File: src/rtl/unidad_de_busqueda.sv
// Instruction fetch/sequencing ahead of the control unit; UNIDAD_BUSQUEDA_PASO_A_PASO_EN adds single-step gating on i_Paso.
// Latency: 3+CICLOS_EJEC cycles per instruction with a zero-wait memory (one extra idle cycle after reset).
// Backpressure: fetch holds address/request until i_Ack_mem; i_Stall freezes the EJEC count.
module unidad_de_busqueda #(
    parameter int ANCHO_PC    = 8,
    parameter int CICLOS_EJEC = 2
) (
    input  logic                i_Clk,
    input  logic                i_Rst,
    output logic [ANCHO_PC-1:0] o_Dir_mem,
    output logic                o_Req_mem,
    input  logic                i_Ack_mem,
    input  logic [8:0]          i_Inst_mem,
    input  logic                i_Senal_de_salto,
    input  logic [ANCHO_PC-1:0] i_Dir_salto,
    input  logic                i_Stall,
`ifdef UNIDAD_BUSQUEDA_PASO_A_PASO_EN
    input  logic                i_Paso,
`endif
    output logic                o_Timming,
    output logic [2:0]          o_Operation_code,
    output logic [5:0]          o_Operandos,
    output logic [ANCHO_PC-1:0] o_PC_sig,
    output logic                o_Detenido
);

    localparam int CICLOS = (CICLOS_EJEC < 1) ? 1 : CICLOS_EJEC;
    localparam int CW     = (CICLOS > 1) ? $clog2(CICLOS) : 1;

    localparam logic [CW-1:0]       ULTIMO  = CW'(CICLOS - 1);
    localparam logic [CW-1:0]       CNT_UNO = {{(CW-1){1'b0}}, 1'b1};
    localparam logic [ANCHO_PC-1:0] PC_UNO  = {{(ANCHO_PC-1){1'b0}}, 1'b1};
    localparam logic [8:0]          IR_NOP  = 9'b111_000_000;
    localparam logic [8:0]          IR_FIN  = 9'b111_111_111;
    localparam logic [2:0]          OP_SALTO = 3'b110;

    typedef enum logic [2:0] {
        BUSQ  = 3'd0,
        DECOD = 3'd1,
        EJEC  = 3'd2,
        SIG   = 3'd3,
        HALT  = 3'd4
`ifdef UNIDAD_BUSQUEDA_PASO_A_PASO_EN
        ,
        PAUSA = 3'd5
`endif
    } estado_t;

    estado_t             estado_q, estado_d;
    logic [ANCHO_PC-1:0] pc_q, pc_d;
    logic [ANCHO_PC-1:0] pc_sig_q, pc_sig_d;
    logic [8:0]          ir_q, ir_d;
    logic                req_q, req_d;
    logic                timming_q, timming_d;
    logic                detenido_q, detenido_d;
    logic                salto_q, salto_d;
    logic [CW-1:0]       cnt_q, cnt_d;

`ifdef UNIDAD_BUSQUEDA_PASO_A_PASO_EN
    logic paso_prev_q, paso_prev_d;
    logic paso_flanco;
    assign paso_flanco = i_Paso & ~paso_prev_q;
`endif

    always_comb begin
        estado_d   = estado_q;
        pc_d       = pc_q;
        ir_d       = ir_q;
        req_d      = req_q;
        timming_d  = 1'b0;
        detenido_d = detenido_q;
        salto_d    = salto_q;
        cnt_d      = cnt_q;
`ifdef UNIDAD_BUSQUEDA_PASO_A_PASO_EN
        paso_prev_d = i_Paso;
`endif
        case (estado_q)
            BUSQ: begin
                // Only an ack seen while our request is already visible counts.
                req_d = 1'b1;
                if (req_q && i_Ack_mem) begin
                    ir_d     = i_Inst_mem;
                    req_d    = 1'b0;
                    estado_d = DECOD;
                end
            end
            DECOD: begin
                cnt_d = '0;
                if (ir_q == IR_FIN) begin
                    detenido_d = 1'b1;
                    estado_d   = HALT;
                end else begin
                    timming_d = 1'b1;
                    estado_d  = EJEC;
                end
            end
            EJEC: begin
                if (!i_Stall) begin
                    if (cnt_q == ULTIMO) begin
                        salto_d  = i_Senal_de_salto && (ir_q[8:6] == OP_SALTO);
                        cnt_d    = '0;
                        estado_d = SIG;
                    end else begin
                        cnt_d = cnt_q + CNT_UNO;
                    end
                end
            end
            SIG: begin
                pc_d    = salto_q ? i_Dir_salto : pc_q + PC_UNO;
                salto_d = 1'b0;
`ifdef UNIDAD_BUSQUEDA_PASO_A_PASO_EN
                estado_d = PAUSA;
`else
                // Raise the request together with the new PC so BUSQ costs one cycle.
                req_d    = 1'b1;
                estado_d = BUSQ;
`endif
            end
`ifdef UNIDAD_BUSQUEDA_PASO_A_PASO_EN
            PAUSA: begin
                if (paso_flanco) begin
                    req_d    = 1'b1;
                    estado_d = BUSQ;
                end
            end
`endif
            HALT: begin
                req_d      = 1'b0;
                detenido_d = 1'b1;
            end
            default: begin
                req_d    = 1'b0;
                estado_d = BUSQ;
            end
        endcase
        pc_sig_d = pc_d + PC_UNO;
    end

    always_ff @(posedge i_Clk) begin
        if (i_Rst) begin
            estado_q   <= BUSQ;
            pc_q       <= '0;
            pc_sig_q   <= PC_UNO;
            ir_q       <= IR_NOP;
            req_q      <= 1'b0;
            timming_q  <= 1'b0;
            detenido_q <= 1'b0;
            salto_q    <= 1'b0;
            cnt_q      <= '0;
`ifdef UNIDAD_BUSQUEDA_PASO_A_PASO_EN
            paso_prev_q <= 1'b0;
`endif
        end else begin
            estado_q   <= estado_d;
            pc_q       <= pc_d;
            pc_sig_q   <= pc_sig_d;
            ir_q       <= ir_d;
            req_q      <= req_d;
            timming_q  <= timming_d;
            detenido_q <= detenido_d;
            salto_q    <= salto_d;
            cnt_q      <= cnt_d;
`ifdef UNIDAD_BUSQUEDA_PASO_A_PASO_EN
            paso_prev_q <= paso_prev_d;
`endif
        end
    end

    assign o_Dir_mem        = pc_q;
    assign o_Req_mem        = req_q;
    assign o_Timming        = timming_q;
    assign o_Operation_code = ir_q[8:6];
    assign o_Operandos      = ir_q[5:0];
    assign o_PC_sig         = pc_sig_q;
    assign o_Detenido       = detenido_q;

endmodule
File: config.mk
export PLATFORM = asap7
export DESIGN_NAME = unidad_de_busqueda
export DESIGN_NICKNAME = d
export VERILOG_FILES = /design/src/rtl/unidad_de_busqueda.sv
export SDC_FILE = /design/constraint.sdc
export NUM_CORES = 1
export LEC_CHECK = 0
export BUFFER_PORTS_ARGS = -buffer_cell BUFx4_ASAP7_75t_R
export CAP_MARGIN = 5
export CORE_UTILIZATION = 40
export CORNER = WC
export CTS_CLUSTER_DIAMETER = 50
export DETAILED_ROUTE_END_ITERATION = 12
export SLEW_MARGIN = 15
export SYNTH_ARGS = -nofsm -noshare
export SYNTH_HDL_FRONTEND = slang
export SYNTH_SLANG_ARGS = --single-unit
File: constraint.sdc
# times in ps, capacitances in fF
create_clock -name i_Clk -period 570 [get_ports i_Clk]
set_input_delay 57 -clock i_Clk [delete_from_list [all_inputs] [get_ports i_Clk]]
set_output_delay 57 -clock i_Clk [all_outputs]
set_load 10 [all_outputs]
==> results of run 1 <==
==> path summary, 6_finish.rpt <==
kind	cells after the start	slack, ps	to
setup / recovery	6	75	o_PC_sig[7]
hold / removal	2	20	o_Detenido
setup reg to reg	6	75	o_PC_sig[7]
hold reg to reg	1	80	o_Detenido
==> cell families (layout without fill, tap and decap cells) <==
group           count (synthesis)  after routing
simple gates                   79             79
buf+inv                        61            104
compound gates                 51             51
flops                          33             33
xor+xnor                        2              2
==> cell type report <==
cell class / instances / area [sq um]
Fill cell: 383 / 33.20
Multi-Input combinational cell: 132 / 14.08
Sequential cell: 33 / 9.623
Timing Repair Buffer: 54 / 5.365
Inverter: 42 / 1.881
Tap cell: 60 / 1.750
Clock buffer: 8 / 0.5832
==> power by group through the flow <==
stage | logic (mW) | registers (mW) | clock network [mW]
2_1_floorplan | 0.0280 | 0.0630 | 0
3_3_place_gp | 0.0353 | 0.0638 | 0
3_5_place_dp | 0.0353 | 0.0638 | 0
4_1_cts | 0.0354 | 0.0615 | 0.0285
5_1_grt | 0.0366 | 0.0618 | 0.0303
6_report | 0.0352 | 0.0615 | 0.0278
==> routing by layer <==
metal	up-vias	GRT usage (%)	part of all wire (%)
M2	1022	13.53	39
M3	130	11.71	45
M6	0	0	0
M7	-	0	0
M5	0	2.335	4.4
M4	26	3.526	12
M1	850	-	-
==> registers in the layout, summed over array words and instances (netlist names) <==
| name | flops |
|---|---|
| cnt_q | 1 |
| estado_q | 3 |
| ir_q | 9 |
| o_Detenido | 1 |
| o_Dir_mem | 8 |
| o_PC_sig | 8 |
| o_Req_mem | 1 |
| o_Timming | 1 |
| salto_q | 1 |
==> layout by cell type (no fill, tap or decap), drive strengths merged <==
cell	Yosys	final
DFFHQN	33	33
OR3	8	8
OA31	1	1
AOI211	3	3
AND5	2	2
OA211	11	11
BUF	19	62
AND3	9	9
AO22	4	4
OA21	11	11
NOR3	1	1
XOR2	1	1
OR5	11	11
OR2	4	4
NAND2	18	18
AOI21	4	4
AO21	12	12
XNOR2	1	1
NAND3	2	2
NOR2	8	8
AO31	2	2
AOI22	1	1
OAI21	2	2
AND2	7	7
AND4	5	5
INV	42	42
OR4	4	4
==> through the flow <==
step                      instances  power, mW  cell area (sq um)
after floorplan                 226    0.09099              27.18
after global placement          321    0.09913              32.70
after detailed placement        321    0.09917              32.70
after CTS                       329     0.1254              33.29
after global routing            329     0.1287              33.29
final                           329     0.1246              33.29
==> flow_summary.toml, run 1 <==
[outcome]
status = "finished, final reports clean"

[cts]
cts_resized = 0
cts_root_buf = "BUFx2"
cts_tree = "done"
clock_latency_ps = 75
clock_path_buffers = 2
cts_setup_buffers = 0
clkTransAtPathRegs_ps = 46
htreeDepth = 2
clkSinkCount = 33
numCtsBuffers = 5
cts-hold-fix-buffers = 0

[global_route]
grt_use_total_pct = 6.332
grt_pass1_wl_microns = 823
grt_max_degree = 19
grt_overflow = 0
grt_pass1_vias = 1873

[pwr]
p_per_area_nw_per_um2 = 3742
p_sw_share_pct = 31.90
p_sw_mw = 0.03973
clockPowerShare_pct = 22.3
power_leakage_nw = 459.8
p_seq_share_pct = 49.4
cellInternalPower_mw = 0.08437
ir_drop_mv = 0.8505
comb_power_share_pct = 28.3

[timing]
setup_viol = 0
rsz0062_at_grt = "false"
fin_skew_ps = 6.584
hold_viol_final = 0
fin_crit_sh_pct = 86.92
max_freq_mhz = 2018
post-route-min-period_ps = 495.5
drv_slew = 0
worst_slack_ps = 74.53
timing.slew.headroom_pct = 30.04
tns_ps = 0
timing.hold.ws_ps = 19.82
worst_pin_slew_ps = 223.9

[detailed_routing]
routedLengthm2_microns = 202
wl_m4_microns = 60
wire_per_inst_microns = 1.574
drc = 0
ant_nets = 0
m3_length_microns = 233
via_count = 2028
drt_iter0_markers = 53
via_per_inst = 6.164
wirelength_microns = 518
firstDrtPassIters = 2

[cells_and_area]
drive_above_1_share_pct = 39.03
antenna_cells = 0
area_delta_synth_final_pct = 22.48
fin_nets = 290
fin_util_pct = 50.07

[placement]
place_congestion = 0.5629
place_ws_ps = 85.29
port_buffers = 49
place_hpwl_microns = 405.4

[synth]
synth.area.top_cells = "DFFHQNx1 (35%), INVx1 (6.6%), NAND2x1 (5.8%)"
synth_cell_types = 36
synth_adder_area_share_pct = 0
synth_cells = 226
synth_xor_area_share_pct = 1.180
ys.warnings.count = 1
synth-simple-area-share_pct = 28.38
synth_compound_area_share_pct = 22.26
synth_area_leader_cell = "DFFHQNx1"
synthTopCellsByCount = "INVx1 (41), DFFHQNx1 (33), NAND2x1 (18)"
syn_nets = 248
async_reset_ff_share_pct = 0
synth-seq-cells = 33
seq_area_frac_synth_pct = 35.41
synth_comb_area_leader = "simple AND/OR/NAND/NOR gates"
syn_area_sq_um = 27.18
yosysMostFrequentCell = "INVx1"
yosysTopAreaCellShare_pct = 35.41
avgSynthCellArea_sq_um = 0.1203
ys.flop_type = "DFFHQNx1"

[setup_path]
crit_chain = "INVx4 > OR5x1 > OA211x2 > AOI21x1 > AND5x1 > AO21x2"
critPathTopFamily = "simple AND/OR/NAND/NOR gates"
worstSetupPathType = "reg -> reg"
r2r_start = "estado_q[2]"
slowest_delay_ps = 135
crit_fanout = 15
cp-start-kind = "register"
critPathBufInv = 1
crit_start = "estado_q[2]"
critPathArrivalTime_ps = 551
crit_required_ps = 625
endpoint_kind = "register"
cp_slowest_cell = "DFFHQNx1"

[floorplan]
dieArea_sq_um = 104.9
coreArea_sq_um = 66.48
die_h_microns = 10.24
die_x_microns = 10.24
io_pins = 50
start_util_pct = 40.88
rows = 30

[flow_run]
maxCapViolations = 0

[hold_path]
hold_path.class = "in -> reg"
min_from = "i_Rst"
No activity file was read; power rests on OpenSTA's default activity.
==> run 2, diff against run 1 <==
--- a/config.mk
+++ b/config.mk
@@ -11,6 +11,7 @@
 export CORNER = WC
 export CTS_CLUSTER_DIAMETER = 50
 export DETAILED_ROUTE_END_ITERATION = 12
+export PLACE_DENSITY = 0.69
 export SLEW_MARGIN = 15
 export SYNTH_ARGS = -nofsm -noshare
 export SYNTH_HDL_FRONTEND = slang
==> run 2 against run 1 <==
Net effect: global-route usage up 0.088 points; critical path depth unchanged; clock-buffer cell count down 2; wire length up 0.77%; clock skew up 1.4 ps; non-clock buffer count down 1; final cell count down 0.30%; sequential power about the same; critical path type unchanged; largest cell class unchanged; largest power group unchanged; highest routed layer unchanged.
==> flow_summary.toml, run 2 (same netlist as run 1, synthesis figures left out) <==
[floorplan]
rows = 30
die_x_microns = 10.24
io_pins = 50
die_h_microns = 10.24
start_util_pct = 40.88
dieArea_sq_um = 104.9
coreArea_sq_um = 66.48

[timing]
hold_viol_final = 0
timing.slew.headroom_pct = 28.78
fin_crit_sh_pct = 88.11
fin_skew_ps = 8.031
tns_ps = 0
max_freq_mhz = 1991
post-route-min-period_ps = 502.2
rsz0062_at_grt = "false"
worst_pin_slew_ps = 227.9
timing.hold.ws_ps = 12.85
setup_viol = 0
drv_slew = 0

[setup_path]
cp-start-kind = "register"
critPathArrivalTime_ps = 563
worstSetupPathType = "reg -> reg"
slowest_delay_ps = 128
cp_slowest_cell = "DFFHQNx1"
rrSetupSlack_ps = 68
crit_chain = "INVx1 > AND4x1 > AO22x1 > OA31x2 > AND5x1 > AO21x2"
crit_fanout = 11
crit_start = "estado_q[1]"
endpoint_kind = "register"
r2r_start = "estado_q[1]"
critPathBufInv = 1
crit_required_ps = 631
critPathTopFamily = "simple AND/OR/NAND/NOR gates"

[pwr]
power_leakage_nw = 467.8
p_per_area_nw_per_um2 = 4165
comb_power_share_pct = 25.0
cellInternalPower_mw = 0.09567
p_seq_share_pct = 44.0
p_total_mw = 0.1400
ir_drop_mv = 1.035
p_sw_mw = 0.04385
p_sw_share_pct = 31.32
clockPowerShare_pct = 31.0

[cells_and_area]
final_common_cell = "BUFx4"
drive_above_1_share_pct = 38.81
mostFrequentLayoutCells = "BUFx4 (49), INVx1 (41), DFFHQNx1 (33)"
fin_nets = 289
fillers = 359
largest_register_ffs = 9
fin_cells = 328
antenna_cells = 0
multi_input_area_sq_um = 14.08
largest-register = "ir_q"
area_delta_synth_final_pct = 23.66
regArea_sq_um = 9.623

[outcome]
status = "finished, final reports clean"

[placement]
place_hpwl_microns = 398.7
place_congestion = 0.5232
port_buffers = 49
placed_cells = 320

[cts]
clkSinkCount = 33
cts_setup_buffers = 0
numCtsBuffers = 5
cts_resized = 0
htreeDepth = 2
cts-hold-fix-buffers = 0
clock_path_buffers = 2
cts_root_buf = "BUFx2"
clock_latency_ps = 80
clkTransAtPathRegs_ps = 57
cts_tree = "done"

[hold_path]
hold_path.class = "in -> reg"
min_from = "i_Rst"

[detailed_routing]
via_count = 2016
wire_per_inst_microns = 1.591
via_per_inst = 6.146
drt_iter0_markers = 33
wl_m4_microns = 62
m3_length_microns = 241
drc = 0
ant_nets = 0
wirelength_microns = 522
routedLengthm2_microns = 203
firstDrtPassIters = 3

[global_route]
grt_overflow = 0
grt_pass1_vias = 1950
grt_pass1_wl_microns = 851
grt_max_degree = 19
grt_use_total_pct = 6.420

[flow_run]
maxCapViolations = 0
## run 2: cell types whose count changed in the layout (fill, tap and decap cells not counted), sizes merged
cell	change
BUF	-3
INV	+2
## run 2: final timing paths
path                 end  cells past startpoint
max          o_PC_sig[7]                      6
min           o_Detenido                      2
max reg2reg  o_PC_sig[7]                      6
min reg2reg   o_Detenido                      1
## run 2: power by group through the flow
stage          logic (mW)  registers (mW)  clock network (mW)
2_1_floorplan      0.0280          0.0630                   0
3_3_place_gp       0.0350          0.0639                   0
3_5_place_dp       0.0351          0.0640                   0
4_1_cts            0.0352          0.0616              0.0438
5_1_grt            0.0364          0.0619              0.0458
6_report           0.0350          0.0616              0.0434
## run 2: stage by stage
stage	util (%)	worst slack, ps	cell area (sq um)
detailed placement	49.08	80.72	32.63
global route	50.55	44.48	33.61
CTS	50.55	67.24	33.61
floorplan	-	116.8	27.18
global placement	49.08	86.58	32.63
finish	50.55	67.76	33.61
## run 2: cell type report
cell class              instances  area share (%)
clock inverters                 2          0.5206
repair buffers                 53           15.75
flip-flops and latches         33           28.63
clock buffers                   6           2.386
multi-input cells             132           41.91
inverters                      42           5.597
well taps                      60           5.206
## run 2: metal layers
layer | up-vias | global-route usage, % | share of wire [%]
M1 | 848 | - | -
M2 | 1020 | 14.07 | 39
M3 | 126 | 12.08 | 46
M4 | 22 | 3.526 | 12
M5 | 0 | 1.710 | 2.7
M6 | 0 | 0 | 0
M7 | - | 0 | 0
## run 2: worst register-to-register path, delay by kind of cell (launching register included)
kind / cells / stage delay [ps]
buffers and inverters: 1 / 80
flip-flops: 1 / 128
AND/OR/NAND/NOR: 2 / 152
AO/OA/AOI/OAI: 3 / 123
==> run 3, diff against run 2 <==
--- a/config.mk
+++ b/config.mk
@@ -5,13 +5,15 @@
 export SDC_FILE = /design/constraint.sdc
 export NUM_CORES = 1
 export LEC_CHECK = 0
+export ABC_AREA = 1
 export BUFFER_PORTS_ARGS = -buffer_cell BUFx4_ASAP7_75t_R
 export CAP_MARGIN = 5
 export CORE_UTILIZATION = 40
 export CORNER = WC
+export CTS_BUF_LIST = BUFx4_ASAP7_75t_R BUFx8_ASAP7_75t_R
 export CTS_CLUSTER_DIAMETER = 50
 export DETAILED_ROUTE_END_ITERATION = 12
-export PLACE_DENSITY = 0.69
+export PLACE_DENSITY = 0.7
 export SLEW_MARGIN = 15
 export SYNTH_ARGS = -nofsm -noshare
 export SYNTH_HDL_FRONTEND = slang
==> constraint.sdc (replaced) <==
# times in ps, capacitances in fF
create_clock -name i_Clk -period 570 [get_ports i_Clk]
set_input_delay 57 -clock i_Clk [delete_from_list [all_inputs] [get_ports i_Clk]]
set_output_delay 57 -clock i_Clk [all_outputs]
set_load 5 [all_outputs]
==> run 3 against run 2 <==
Net effect: global-route usage decreased by 0.41 points; worst hold slack improved by 9.6 ps; flip-flop and latch count unchanged; core utilization increased by 2.0 points; clock power decreased by 16%; sequential power increased by 25%; critical path depth increased by 4; critical endpoint is now o_PC_sig[5]; highest routed layer unchanged.
==> flow_summary.toml, run 3 <==
[detailed_routing]
drt_iter0_markers = 31
wire_per_inst_microns = 1.405
routedLengthm2_microns = 187
m3_length_microns = 194
via_per_inst = 5.485
wl_m4_microns = 60
drc = 0
via_count = 1788
firstDrtPassIters = 3
wirelength_microns = 458
ant_nets = 0

[cells_and_area]
antenna_cells = 0
fillers = 367
final_area_sq_um = 33.36
largest_register_ffs = 9
drive_above_1_share_pct = 39.55
fin_nets = 289
area_delta_synth_final_pct = 25.71
final_common_cell = "BUFx4"
mostFrequentLayoutCells = "BUFx4 (57), INVx1 (41), DFFHQNx1 (33)"
largest-register = "ir_q"

[cts]
cts_resized = 0
cts_root_buf = "BUFx4"
clkSinkCount = 33
cts_setup_buffers = 0
numCtsBuffers = 5
clock_latency_ps = 77
cts-hold-fix-buffers = 0
clkTransAtPathRegs_ps = 30
clock_path_buffers = 2
htreeDepth = 2
cts_tree = "done"

[pwr]
power_leakage_nw = 479.7
p_per_area_nw_per_um2 = 5841
ir_drop_mv = 1.358

[floorplan]
rows = 29
dieArea_sq_um = 102.9
die_h_microns = 10.14
coreArea_sq_um = 63.42
die_x_microns = 10.14
io_pins = 50
start_util_pct = 41.84

[synth]
synth_cells = 217
synthTopCellsByCount = "INVx1 (41), DFFHQNx1 (33), NAND2x1 (18)"
ys.flop_type = "DFFHQNx1"
avgSynthCellArea_sq_um = 0.1223
async_reset_ff_share_pct = 0
synth_cell_types = 30
syn_nets = 239
yosysMostFrequentCell = "INVx1"
synth_area_leader_cell = "DFFHQNx1"
seq_area_frac_synth_pct = 36.26
synth-seq-cells = 33
yosysTopAreaCellShare_pct = 36.26
syn_area_sq_um = 26.54
ys.warnings.count = 1
synth.area.top_cells = "DFFHQNx1 (36%), INVx1 (6.8%), OA21x2 (6.5%)"

[global_route]
grt_use_total_pct = 6.006
grt_overflow = 0
grt_pass1_vias = 1759
grt_max_degree = 20
grt_pass1_wl_microns = 777

[placement]
place_hpwl_microns = 366.5
place_congestion = 0.5217
dpl-instance-area_sq_um = 32.54
port_buffers = 49

[setup_path]
crit_required_ps = 626
crit_chain = "INVx3 > NOR3x2 > INVx2 > NAND2x1 > OAI21x1 > NOR3x2 > NAND2x2 > NOR2x2 > NAND2x1 > AOI21x1"
endpoint_kind = "register"
critPathArrivalTime_ps = 544
cp_slowest_cell = "DFFHQNx1"
worstSetupPathType = "reg -> reg"
slowest_delay_ps = 110
cp-start-kind = "register"
crit_fanout = 13

[timing]
timing.hold.ws_ps = 22.43
drv_slew = 0
fin_crit_sh_pct = 85.59
worst_pin_slew_ps = 208.6
post-route-min-period_ps = 487.9
timing.slew.headroom_pct = 34.80
max_freq_mhz = 2050
tns_ps = 0
hold_viol_final = 0
fin_skew_ps = 4.367
rsz0062_at_grt = "false"
setup_viol = 0

[hold_path]
hold_path.class = "in -> reg"

[flow_run]
maxCapViolations = 0

[outcome]
status = "finished, final reports clean"
==> run 3: logic make-up after synthesis <==
family / after synthesis / share of synthesized area, %
buf+inv: 51 / 10.33
xor+xnor: 2 / 1.209
compound gates: 55 / 21.37
flops: 33 / 36.26
simple gates: 76 / 30.82
==> run 3: worst paths after layout <==
kind | from | to | slack (ps) | depth (start not counted)
setup reg to reg | estado_q[2] | o_PC_sig[5] | 82 | 10
hold / removal | i_Rst | o_PC_sig[5] | 22 | 2
hold reg to reg | o_Detenido | o_Detenido | 102 | 2
setup / recovery | estado_q[2] | o_PC_sig[5] | 82 | 10
==> run 3: final cells by class <==
class / instances / area, sq um / share of cell area (%)
multi-input cells: 133 / 14.17 / 42.48
flip-flops and latches: 33 / 9.623 / 28.85
repair buffers: 50 / 5.074 / 15.21
inverters: 44 / 1.983 / 5.944
well taps: 58 / 1.691 / 5.070
clock buffers: 8 / 0.8165 / 2.448
==> run 3: report_power, final <==
group / internal (mW) / total, mW / leakage, nW / switching (mW)
combinational: 0.0364 / 0.0812 / 378 / 0.0444
sequential: 0.0711 / 0.0772 / 88.1 / 0.00599
clock: 0.0196 / 0.0365 / 13.2 / 0.0168
total: 0.127 / 0.195 / 480 / 0.0672
==> run 3: through the flow <==
step,utilization [%],worst slack (ps),power (mW),instances
global route,52.60,53.12,0.2013,326
floorplan,-,159.4,0.1424,217
CTS,52.60,79.24,0.1958,326
finish,52.60,82.13,0.1948,326
detailed placement,51.31,79.59,0.1608,318
global placement,51.31,90.88,0.1606,318
==> run 3: worst max-delay path, delay by kind of cell, from the launching register on <==
family / cells / cell delay [ps]
AOI/OAI and AO/OA: 2 / 57
buffers and inverters: 2 / 83
DFF: 1 / 110
and+or+nand+nor: 6 / 213
==> run 3: routing by layer <==
metal  vias up  part of all wire (%)  GRT usage (%)
M1         778                     -              -
M2         899                    41          13.04
M3          87                    42          10.71
M4          24                    13          3.852
M5           0                   3.5          2.071
M6           0                     0              0
M7           -                     0              0
